[src/rtl/jk_pkg.sv]
// Shared JK drive encodings and helpers for JK-cell based counters.
// Latency: n/a (types and pure functions only).
// Backpressure: n/a.
package jk_pkg;

  // {j,k} pair as seen by a single JK cell.
  typedef enum logic [1:0] {
    JK_HOLD = 2'b00,
    JK_CLR  = 2'b01,
    JK_SET  = 2'b10,
    JK_TOG  = 2'b11
  } jk_e;

  // Counting drive: a bit either toggles or stays, never set/clear.
  function automatic jk_e jk_drive(input logic cur, input logic nxt);
    return (cur ^ nxt) ? JK_TOG : JK_HOLD;
  endfunction

  // Parallel-load drive: force the cell to the requested value.
  function automatic jk_e jk_force(input logic val);
    return val ? JK_SET : JK_CLR;
  endfunction

endpackage

[src/rtl/jk_ff_r.sv]
// Single JK flip-flop with asynchronous active-low clear to 0.
// Latency: q updates on the rising clk edge after j/k are sampled.
// Backpressure: none. Ports: clk, rst_n, j, k in; q out.
module jk_ff_r
  import jk_pkg::*;
(
  input  logic clk,
  input  logic rst_n,
  input  logic j,
  input  logic k,
  output logic q
);

  logic q_d;
  logic q_q;

  always_comb begin
    q_d = q_q;
    case ({j, k})
      JK_HOLD: q_d = q_q;
      JK_CLR:  q_d = 1'b0;
      JK_SET:  q_d = 1'b1;
      JK_TOG:  q_d = ~q_q;
      default: q_d = q_q;
    endcase
  end

  always_ff @(posedge clk or negedge rst_n) begin
    if (!rst_n) begin
      q_q <= 1'b0;
    end else begin
      q_q <= q_d;
    end
  end

  assign q = q_q;

endmodule

[src/rtl/jk_sync_counter.sv]
// Modulo-MOD up/down counter built from WIDTH JK cells with load, tc, wrap and load-error flags.
// Latency: q, wrap, load_err update one edge after sampling; tc is combinational from q/up_dn.
// Backpressure: none. Ports: clk, rst_n, en, up_dn, load, load_val in; q, tc, wrap, load_err out.
module jk_sync_counter
  import jk_pkg::*;
#(
  parameter int WIDTH = 4,
  parameter int MOD   = 10
) (
  input  logic             clk,
  input  logic             rst_n,
  input  logic             en,
  input  logic             up_dn,
  input  logic             load,
  input  logic [WIDTH-1:0] load_val,
  output logic [WIDTH-1:0] q,
  output logic             tc,
  output logic             wrap,
  output logic             load_err
);

  if (MOD < 2 || MOD > (1 << WIDTH)) begin : g_bad_mod
    $error("jk_sync_counter: MOD out of range for WIDTH");
  end

  // One extra bit so MOD == 2**WIDTH is representable in comparisons.
  typedef logic [WIDTH:0] cnt_ext_t;
  localparam cnt_ext_t         LIMIT = cnt_ext_t'(MOD);
  localparam cnt_ext_t         LAST  = cnt_ext_t'(MOD - 1);
  localparam logic [WIDTH-1:0] ONE   = WIDTH'(1);
  localparam logic [WIDTH-1:0] ZERO  = '0;

  logic [WIDTH-1:0]      q_cells;
  logic [WIDTH-1:0]      next_cnt;
  logic [WIDTH-1:0][1:0] jk_sel;
  logic [WIDTH-1:0]      j_vec;
  logic [WIDTH-1:0]      k_vec;
  logic                  do_load;
  logic                  do_count;
  logic                  wrap_d, wrap_q;
  logic                  load_err_d, load_err_q;
  cnt_ext_t              q_ext;

  assign q_ext = {1'b0, q_cells};

  always_comb begin
    next_cnt   = q_cells;
    wrap_d     = 1'b0;
    do_load    = load && ({1'b0, load_val} < LIMIT);
    load_err_d = load && !({1'b0, load_val} < LIMIT);
    do_count   = !load && en;

    if (do_count) begin
      if (q_ext >= LIMIT) begin
        // Corrupted state: recover to 0 silently.
        next_cnt = ZERO;
      end else if (up_dn) begin
        if (q_ext == LAST) begin
          next_cnt = ZERO;
          wrap_d   = 1'b1;
        end else begin
          next_cnt = q_cells + ONE;
        end
      end else begin
        if (q_cells == ZERO) begin
          next_cnt = LAST[WIDTH-1:0];
          wrap_d   = 1'b1;
        end else begin
          next_cnt = q_cells - ONE;
        end
      end
    end

    // Rejected loads fall through to hold: the count must not move.
    for (int i = 0; i < WIDTH; i++) begin
      jk_sel[i] = JK_HOLD;
      if (do_load) begin
        jk_sel[i] = jk_force(load_val[i]);
      end else if (do_count) begin
        jk_sel[i] = jk_drive(q_cells[i], next_cnt[i]);
      end
      j_vec[i] = jk_sel[i][1];
      k_vec[i] = jk_sel[i][0];
    end
  end

  for (genvar g = 0; g < WIDTH; g++) begin : g_cell
    jk_ff_r u_cell (
      .clk   (clk),
      .rst_n (rst_n),
      .j     (j_vec[g]),
      .k     (k_vec[g]),
      .q     (q_cells[g])
    );
  end

  always_ff @(posedge clk or negedge rst_n) begin
    if (!rst_n) begin
      wrap_q     <= 1'b0;
      load_err_q <= 1'b0;
    end else begin
      wrap_q     <= wrap_d;
      load_err_q <= load_err_d;
    end
  end

  assign q        = q_cells;
  assign tc       = (up_dn && (q_ext == LAST)) || (!up_dn && (q_cells == ZERO));
  assign wrap     = wrap_q;
  assign load_err = load_err_q;

endmodule
[config.mk]
export PLATFORM = asap7
export DESIGN_NAME = jk_sync_counter
export DESIGN_NICKNAME = d
export VERILOG_FILES = /design/src/rtl/jk_pkg.sv /design/src/rtl/jk_ff_r.sv /design/src/rtl/jk_sync_counter.sv
export SDC_FILE = /design/constraint.sdc
export NUM_CORES = 1
export LEC_CHECK = 0
export BUFFER_PORTS_ARGS = -buffer_cell BUFx4_ASAP7_75t_R
export CORE_AREA = 0.5 0.5 4.8 5
export CORNER = BC
export DETAILED_ROUTE_END_ITERATION = 16
export DIE_AREA = 0 0 5.3 5.5
export PLACE_DENSITY = 0.7
export SLEW_MARGIN = 20
export SYNTH_ARGS = -nofsm -noshare
export SYNTH_HDL_FRONTEND = slang
export SYNTH_SLANG_ARGS = --single-unit
[constraint.sdc]
# times in ps, capacitances in fF
create_clock -name clk -period 255 [get_ports clk]
set_clock_uncertainty 15 [all_clocks]
set_input_delay 25.5 -clock clk [delete_from_list [all_inputs] [get_ports clk]]
set_output_delay 25.5 -clock clk [all_outputs]
set_load 3 [all_outputs]
==> flow_summary.ini, run 1 <==
[timing]
setup_viol = 0
rsz0062_at_grt = no
timing.slew.headroom_pct = 81.0
whs_ps = 2.90
tns_ps = 0
min_period_over_period_pct = 81.0
max_freq_mhz = 4840
tightest_slew_ps = 60.9
setup_slack_ps = 48.5
hold_viol = 0
slew_viol_final = 0
period_needed_ps = 207

[logic_synthesis]
postSynthAreaPerCell_sq_um = 0.125
yosysWarnings = 1
ys_ff_latch = 6
syn_area_sq_um = 7.61
seq_area_frac_synth_pct = 29.9
syn_inst = 61
yosysUniqueCellTypes = 25

[clock_network]
ctsHoldBuffers = 2
clk_pin_slew_ps = 10
htree_levels = 1
post-cts-setup-buffer-count = 0
cts_buffers = 3
cts-root-buf = BUFx2
clk_latency_ps = 27
post_cts_resized = 0
cts.path.max_buffers = 2
cts_tree = built
cts.sinks = 6

[pwr]
total_power_uw = 160
powerDensity_nw_per_um2 = 16000
leakage_nw = 5.04
vdd_ir_drop_max_mv = 3.40

[route]
vias_per_cell = 5.61
final_antenna_net_count = 0
drtIter0Drc = 11
post_drt_wl_per_cell_microns = 1.21
num_vias = 623
wl_microns = 134
drtPass1Iterations = 2
drc = 0

[setup_path]
max_stage_delay_ps = 64
path_class = reg -> out
worstPathMaxFanout = 8
crit_path_end_kind = output port
path_cells = INVx4, AND3x1, OA21x2, BUFx4
cp.required_ps = 215
worst_path_max_delay_cell = DFFASRHQNx1
crit_path_start_kind = register
crit_arrival_ps = 166

[floorplan]
die_h_microns = 5.50
core-area_sq_um = 18.2
start_util_pct = 41.8
rows = 16
die_area_sq_um = 29.2
ios = 16
die_x_microns = 5.30

[global_routing]
grt_pass1_wl_microns = 225
grt_overflow = 0
first_global_vias = 590
grt_usage_pct = 6.35
grt_start_max_net_pins = 10

[layout]
diodes = 0
syn2layout_area_growth_pct = 31.2
fin_util_pct = 54.9
drive_gt1_share_pct = 49.4
fin_nets = 90

[place]
port_buffers = 15
dpl.hpwl_microns = 107
gp_congestion = 0.487
preCtsSetupSlack_ps = 64.9

[hold_path]
hp-class = in -> reg

[outcome]
status = complete, no violations

[flow_run]
drv_cap = 0
==> cell type report <==
| cell class | count | area (sq um) |
|---|---|---|
| Fill cell | 108 | 8.21 |
| Multi-Input combinational cell | 38 | 4.08 |
| Sequential cell | 6 | 2.27 |
| Timing Repair Buffer | 17 | 1.68 |
| Tap cell | 32 | 0.933 |
| Inverter | 9 | 0.539 |
| Tie cell | 6 | 0.262 |
| Clock buffer | 3 | 0.219 |
==> stage by stage <==
step                      instances  area [sq um]
after floorplan                  66          7.83
after global placement          106          9.62
after detailed placement        106          9.62
after CTS                       111          9.99
after global routing            111          9.99
final                           111          9.99
==> path summary, 6_finish.rpt <==
path | slack [ps] | start | depth (start not counted) | end
max | 48 | g_cell[0].u_cell.q | 4 | tc
min | 3 | load_val[3] | 3 | load_err
max reg2reg | 64 | g_cell[1].u_cell.q | 5 | g_cell[3].u_cell.q
min reg2reg | 50 | g_cell[1].u_cell.q | 2 | g_cell[1].u_cell.q
max in group asynchronous | 208 | rst_n | 3 | g_cell[3].u_cell.q
min in group asynchronous | 5 | rst_n | 3 | g_cell[2].u_cell.q
==> synth_stat cells <==
master	count	share of area [%]
AO21x1	3	3.4
XNOR2x1	1	2.3
OR3x2	1	1.3
INVx4	2	2.3
AOI21x1	1	1.5
INVx2	4	3.1
INVx1	3	1.7
OA22x2	2	3.8
AO221x1	2	3.8
OAI21x1	3	4.6
OA21x2	4	5.4
NOR2x1	2	2.3
BUFx6f	1	1.9
BUFx4f	2	3.1
AO21x2	1	1.3
TIEHIx1	1	0.57
AND2x2	3	3.4
AO31x2	1	3.1
AND3x1	6	6.9
AND5x1	2	3.1
BUFx2	4	3.8
NAND2x1	1	1.1
DFFASRHQNx1	6	30
OR3x1	4	4.6
OA211x2	1	1.5
==> per-layer routing <==
layer | GRT usage [%] | wire length, microns | vias up
M2 | 12.5 | 44 | 331
M4 | 1.33 | 10 | 16
M5 | 3.84 | 8 | 0
M1 | - | - | 238
M7 | 0 | 0 | -
M3 | 13.5 | 71 | 38
M6 | 0 | 0 | 0
==> where the power goes <==
part	leakage (nW)	total (mW)	switching, mW	internal (mW)
combinational	4.23	0.0793	0.0356	0.0437
sequential	0.680	0.0504	0.0138	0.0366
clock	0.130	0.0298	0.0141	0.0157
==> critical path: cells and delay by family, from the launching register on <==
family	cells	cell delay, ps
buffers and inverters	2	36
AO/OA/AOI/OAI	1	17
flip-flops	1	64
AND/OR/NAND/NOR	1	20
==> placed cells by master, fill, tap and decap left out, types with 4 or more instances in the layout <==
cell type	instances
OR3x1	4
TIEHIx1	6
OA21x2	4
INVx2	4
DFFASRHQNx1	6
BUFx4	15
AND3x1	6
BUFx2	5
==> registers in the layout, summed over array words and instances (netlist names) <==
name             cells
wrap                 1
g_cell.u_cell.q      4
load_err             1
==> kinds of logic (layout without fill, tap and decap cells) <==
group | Yosys count | in the layout | share of synthesized area (%)
AND/OR/NAND/NOR | 19 | 19 | 22.8
AO/OA/AOI/OAI | 18 | 18 | 28.5
buffers and inverters | 16 | 29 | 15.9
flip-flops | 6 | 6 | 29.9
other | 1 | 6 | 0.575
XOR/XNOR | 1 | 1 | 2.30
No activity file was read; power rests on OpenSTA's default activity.
==> inputs of run 2 (changes only) <==
==> constraint.sdc (replaced) <==
# times in ps, capacitances in fF
create_clock -name clk -period 190 [get_ports clk]
set_clock_uncertainty 15 [all_clocks]
set_input_delay 19 -clock clk [delete_from_list [all_inputs] [get_ports clk]]
set_output_delay 19 -clock clk [all_outputs]
set_load 3 [all_outputs]
==> flow_summary.ini, run 2 (synthesized netlist as in run 1, its figures left out) <==
[global_routing]
grt_overflow = 0
grt_usage_pct = 7.17
grt_start_max_net_pins = 10
first_global_vias = 672
grt_pass1_wl_microns = 257

[timing]
min_period_over_period_pct = 97.5
tns_ps = 0
period_needed_ps = 185
setup_viol = 0
timing.slew.headroom_pct = 86.5
hold_viol = 0
rsz0062_at_grt = no
slew_viol_final = 0
max_freq_mhz = 5400
tightest_slew_ps = 43.1

[flow_run]
drv_cap = 0

[route]
post_drt_wl_per_cell_microns = 1.18
wl_m4_microns = 12
m2_length_microns = 51
drtIter0Drc = 6
final_antenna_net_count = 0
drtPass1Iterations = 2
wl_m3_microns = 79
vias_per_cell = 5.46
wl_microns = 148
drc = 0
num_vias = 683

[setup_path]
max_stage_delay_ps = 56
crit_path_end_kind = register
cp.buffers_inverters = 1
worst_path_max_delay_cell = DFFASRHQNx1
path_cells = BUFx3, OR3x2, AO21x1, OA211x2, OA22x2
critical-path-top-delay-family = compound AO/OA/AOI/OAI gates
crit_path_start_kind = register
crit_arrival_ps = 194
worstPathMaxFanout = 4
cp.required_ps = 199
path_class = reg -> reg

[layout]
final_common_cell = BUFx4
largest_reg_flops = 4
drive_gt1_share_pct = 57.0
fin_nets = 104
diodes = 0
fillers = 109
stdcell_area_sq_um = 11.1
final_cell_mix = 15 x BUFx4, 10 x BUFx2, 9 x BUFx3
syn2layout_area_growth_pct = 46.4

[floorplan]
die_h_microns = 5.50
ios = 16
die_x_microns = 5.30
die_area_sq_um = 29.2
start_util_pct = 41.8
core-area_sq_um = 18.2
rows = 16

[clock_network]
cts-root-buf = BUFx2
cts.path.max_buffers = 2
cts.sinks = 6
clk_pin_slew_ps = 10
clk_latency_ps = 27
post_cts_resized = 0
htree_levels = 1
cts_tree = built
cts_buffers = 3

[pwr]
p_clk_share_pct = 16.1
swShare_pct = 37.5
leakage_nw = 5.87
seq_power_share_pct = 24.3
intPower_uw = 152
vdd_ir_drop_max_mv = 4.22
pwr-share-comb_pct = 59.6
power.switching_uw = 91.1
powerDensity_nw_per_um2 = 21800

[outcome]
status = complete, no violations

[place]
post_dp_cell_area_sq_um = 9.89
dpl.hpwl_microns = 112
port_buffers = 15
gp_congestion = 0.496

[hold_path]
hp-class = in -> reg
-- run 2: layout make-up --
| cell class | count | area [sq um] | share of cell area [%] |
|---|---|---|---|
| multi-input combinational | 38 | 4.08 | 36.6 |
| timing repair buffer | 31 | 2.83 | 25.4 |
| sequential | 6 | 2.27 | 20.4 |
| tap | 32 | 0.933 | 8.38 |
| inverter | 9 | 0.539 | 4.84 |
| tie | 6 | 0.262 | 2.36 |
| clock buffer | 3 | 0.219 | 1.96 |
-- run 2: power groups by stage --
stage / Clock [mW] / Sequential [mW] / Combinational (mW)
after floorplan: 0 / 0.0573 / 0.103
after global placement: 0 / 0.0656 / 0.115
after detailed placement: 0 / 0.0655 / 0.116
after CTS: 0.0394 / 0.0589 / 0.143
after global routing: 0.0417 / 0.0597 / 0.150
final: 0.0392 / 0.0589 / 0.145
-- run 2: final timing paths --
check,from,endpoint,slack (ps),depth (start not counted)
min in group asynchronous,rst_n,g_cell[2].u_cell.q,11,4
max in group asynchronous,rst_n,g_cell[3].u_cell.q,136,4
setup reg to reg,g_cell[0].u_cell.q,g_cell[2].u_cell.q,5,5
setup / recovery,g_cell[0].u_cell.q,g_cell[2].u_cell.q,5,5
hold / removal,load,load_err,1,3
hold reg to reg,g_cell[1].u_cell.q,g_cell[1].u_cell.q,47,2
-- run 2: worst register-to-register path, stage delays in order, from the launching register on --
cell,delay (ps)
DFFASRHQNx1,56
BUFx3,23
OR3x2,28
AO21x1,16
OA211x2,25
OA22x2,19
-- run 2: routing by layer --
layer / up-vias / global-route usage (%) / part of all wire (%)
M1: 266 / - / -
M2: 360 / 13.8 / 34
M3: 42 / 15.5 / 53
M4: 15 / 3.09 / 8.1
M5: 0 / 2.56 / 4.1
M6: 0 / 0 / 0
M7: - / 0 / 0
-- run 2: repair_timing --
action / in CTS / in global routing
hold endpoints to repair: 10 / 0
hold buffers: 7 / 0
gates cloned: 0 / 0
endpoints found under the setup margin: 1 / 1
setup buffers: 5 / 1
-- run 2: through the flow --
step | utilization, % | worst slack [ps] | instances | hold WS (ps) | power [mW]
2_1_floorplan | - | 5.82 | 66 | -12.9 | 0.160
3_3_place_gp | 54.3 | 7.55 | 109 | 6.15 | 0.181
3_5_place_dp | 54.3 | 6.41 | 109 | 6.67 | 0.181
4_1_cts | 60.7 | 2.38 | 124 | 0.607 | 0.241
5_1_grt | 61.2 | 1.49 | 125 | 0.777 | 0.252
6_report | 61.2 | 4.66 | 125 | 1.01 | 0.243
==> inputs of run 3 (changes only) <==
--- a/config.mk
+++ b/config.mk
@@ -6,10 +6,11 @@
 export NUM_CORES = 1
 export LEC_CHECK = 0
 export BUFFER_PORTS_ARGS = -buffer_cell BUFx4_ASAP7_75t_R
-export CORE_AREA = 0.5 0.5 4.8 5
+export CORE_AREA = 2 2 6.3 6.5
 export CORNER = BC
 export DETAILED_ROUTE_END_ITERATION = 16
-export DIE_AREA = 0 0 5.3 5.5
+export DIE_AREA = 0 0 8.3 8.5
+export GPL_TIMING_DRIVEN = 0
 export PLACE_DENSITY = 0.7
 export SLEW_MARGIN = 20
 export SYNTH_ARGS = -nofsm -noshare
==> flow_summary.ini, run 3 (synthesized netlist as in run 1, its figures left out) <==
[place]
place_inst = 112
gp_congestion = 0.505
port_buffers = 14
post_dp_cell_area_sq_um = 10.2
dpl.hpwl_microns = 130

[timing]
tightest_slew_ps = 40.6
period_needed_ps = 182
whs_ps = 1.50
slew_viol_final = 0
max_freq_mhz = 5500
hold_viol = 0
tns_ps = 0
setup_viol = 0
rsz0062_at_grt = no
timing.slew.headroom_pct = 87.3
min_period_over_period_pct = 95.7

[layout]
drive_gt1_share_pct = 57.9
instances_no_fill = 127
final_common_cell = BUFx2
largest_reg_flops = 4
diodes = 0
fin_nets = 106
syn2layout_area_growth_pct = 50.4
final_cell_mix = 14 x BUFx2, 13 x BUFx4, 6 x AND3x1, 6 x DFFASRHQNx1, 6 x TIEHIx1
stdcell_area_sq_um = 11.4

[floorplan]
start_util_pct = 41.8
die_h_microns = 8.50
rows = 16
die_area_sq_um = 70.6
die_x_microns = 8.30
core-area_sq_um = 18.2
ios = 16

[clock_network]
clk_pin_slew_ps = 10
cts-root-buf = BUFx2
clk_latency_ps = 27
cts_buffers = 3
cts.sinks = 6
htree_levels = 1
cts_tree = built
cts.path.max_buffers = 2

[route]
final_antenna_net_count = 0
vias_per_cell = 5.21
drtPass1Iterations = 2
post_drt_wl_per_cell_microns = 1.31
drtIter0Drc = 23
wl_microns = 166
num_vias = 662
drc = 0

[pwr]
powerDensity_nw_per_um2 = 21700
vdd_ir_drop_max_mv = 5.24
leakage_nw = 6.13

[setup_path]
r2r_slack_ps = 8
crit_arrival_ps = 190
cp.required_ps = 198
worst_path_max_delay_cell = DFFASRHQNx1
path_cells = BUFx6f, BUFx3, OR3x2, AO21x1, OA211x2, OA22x2
worstPathMaxFanout = 6
max_stage_delay_ps = 43
crit_path_start_kind = register
path_class = reg -> reg
reg2reg_from = g_cell[0].u_cell.q
reg2regPathDepth = 6
r2r_end = g_cell[2].u_cell.q
crit_path_end_kind = register

[hold_path]
whs_path_depth = 3
hp-start = load
hp-class = in -> reg
min_to = load_err

[outcome]
status = complete, no violations

[global_routing]
first_global_vias = 640
grt_usage_pct = 2.92
grt_pass1_wl_microns = 261
grt_start_max_net_pins = 10
grt_overflow = 0

[flow_run]
drv_cap = 0
## run 3: changes by cell type in the layout (fill, tap and decap cells not counted), sizes merged
cell / previous run / this run
BUF: 34 / 36
## run 3: area by class of cell
cell class	instances	area, sq um
inverters	9	0.554
tie cells	6	0.262
repair buffers	26	2.39
flip-flops and latches	6	2.27
multi-input cells	38	4.08
plain buffers	7	0.729
fillers	100	6.75
clock buffers	3	0.219
well taps	32	0.933
## run 3: how the worst max path moves through the flow
| stage | from | endpoint | slack [ps] | depth (start not counted) |
|---|---|---|---|---|
| after floorplan | g_cell[1].u_cell.q | g_cell[3].u_cell.q | 6 | 5 |
| after global placement | g_cell[1].u_cell.q | g_cell[3].u_cell.q | -0.0009 | 5 |
| after detailed placement | g_cell[1].u_cell.q | g_cell[3].u_cell.q | -0.3 | 5 |
| after CTS | g_cell[0].u_cell.q | tc | 2 | 5 |
| after global routing | g_cell[0].u_cell.q | tc | 3 | 5 |
| final | g_cell[0].u_cell.q | g_cell[2].u_cell.q | 8 | 6 |
## run 3: power by group
group	internal (mW)	switching (mW)	total [mW]
sequential	0.0491	0.00533	0.0544
clock	0.0209	0.0170	0.0379
combinational	0.0859	0.0697	0.156
## run 3: through the flow
| step | utilization [%] | setup slack [ps] | power (mW) |
|---|---|---|---|
| 2_1_floorplan | - | 5.82 | 0.160 |
| 6_report | 62.9 | 8.13 | 0.248 |
| 5_1_grt | 62.9 | 3.15 | 0.257 |
| 4_1_cts | 61.0 | 1.61 | 0.238 |
| 3_5_place_dp | 56.0 | -0.299 | 0.192 |
| 3_3_place_gp | 56.0 | -0.000888 | 0.192 |
## run 3: layer usage
metal | routed length [microns] | GRT usage, %
M6 | 0 | 0
M7 | 0 | 0
M4 | 18 | 2.17
M3 | 84 | 5.94
M2 | 53 | 5.29
M5 | 9 | 0.852
## run 3: worst max-delay path, delay by kind of cell (launching register included)
kind / cells / cell delay [ps]
and+or+nand+nor: 1 / 27
AOI/OAI and AO/OA: 3 / 60
buffers and inverters: 2 / 33
DFF: 1 / 43
## run 3: timing repair
item | 4_1_cts | 5_1_grt
setup endpoints to repair | 1 | 2
endpoints found under the hold margin | 10 | 0
hold buffers | 7 | 0
gates resized for setup | 0 | 4
setup buffers | 2 | 3
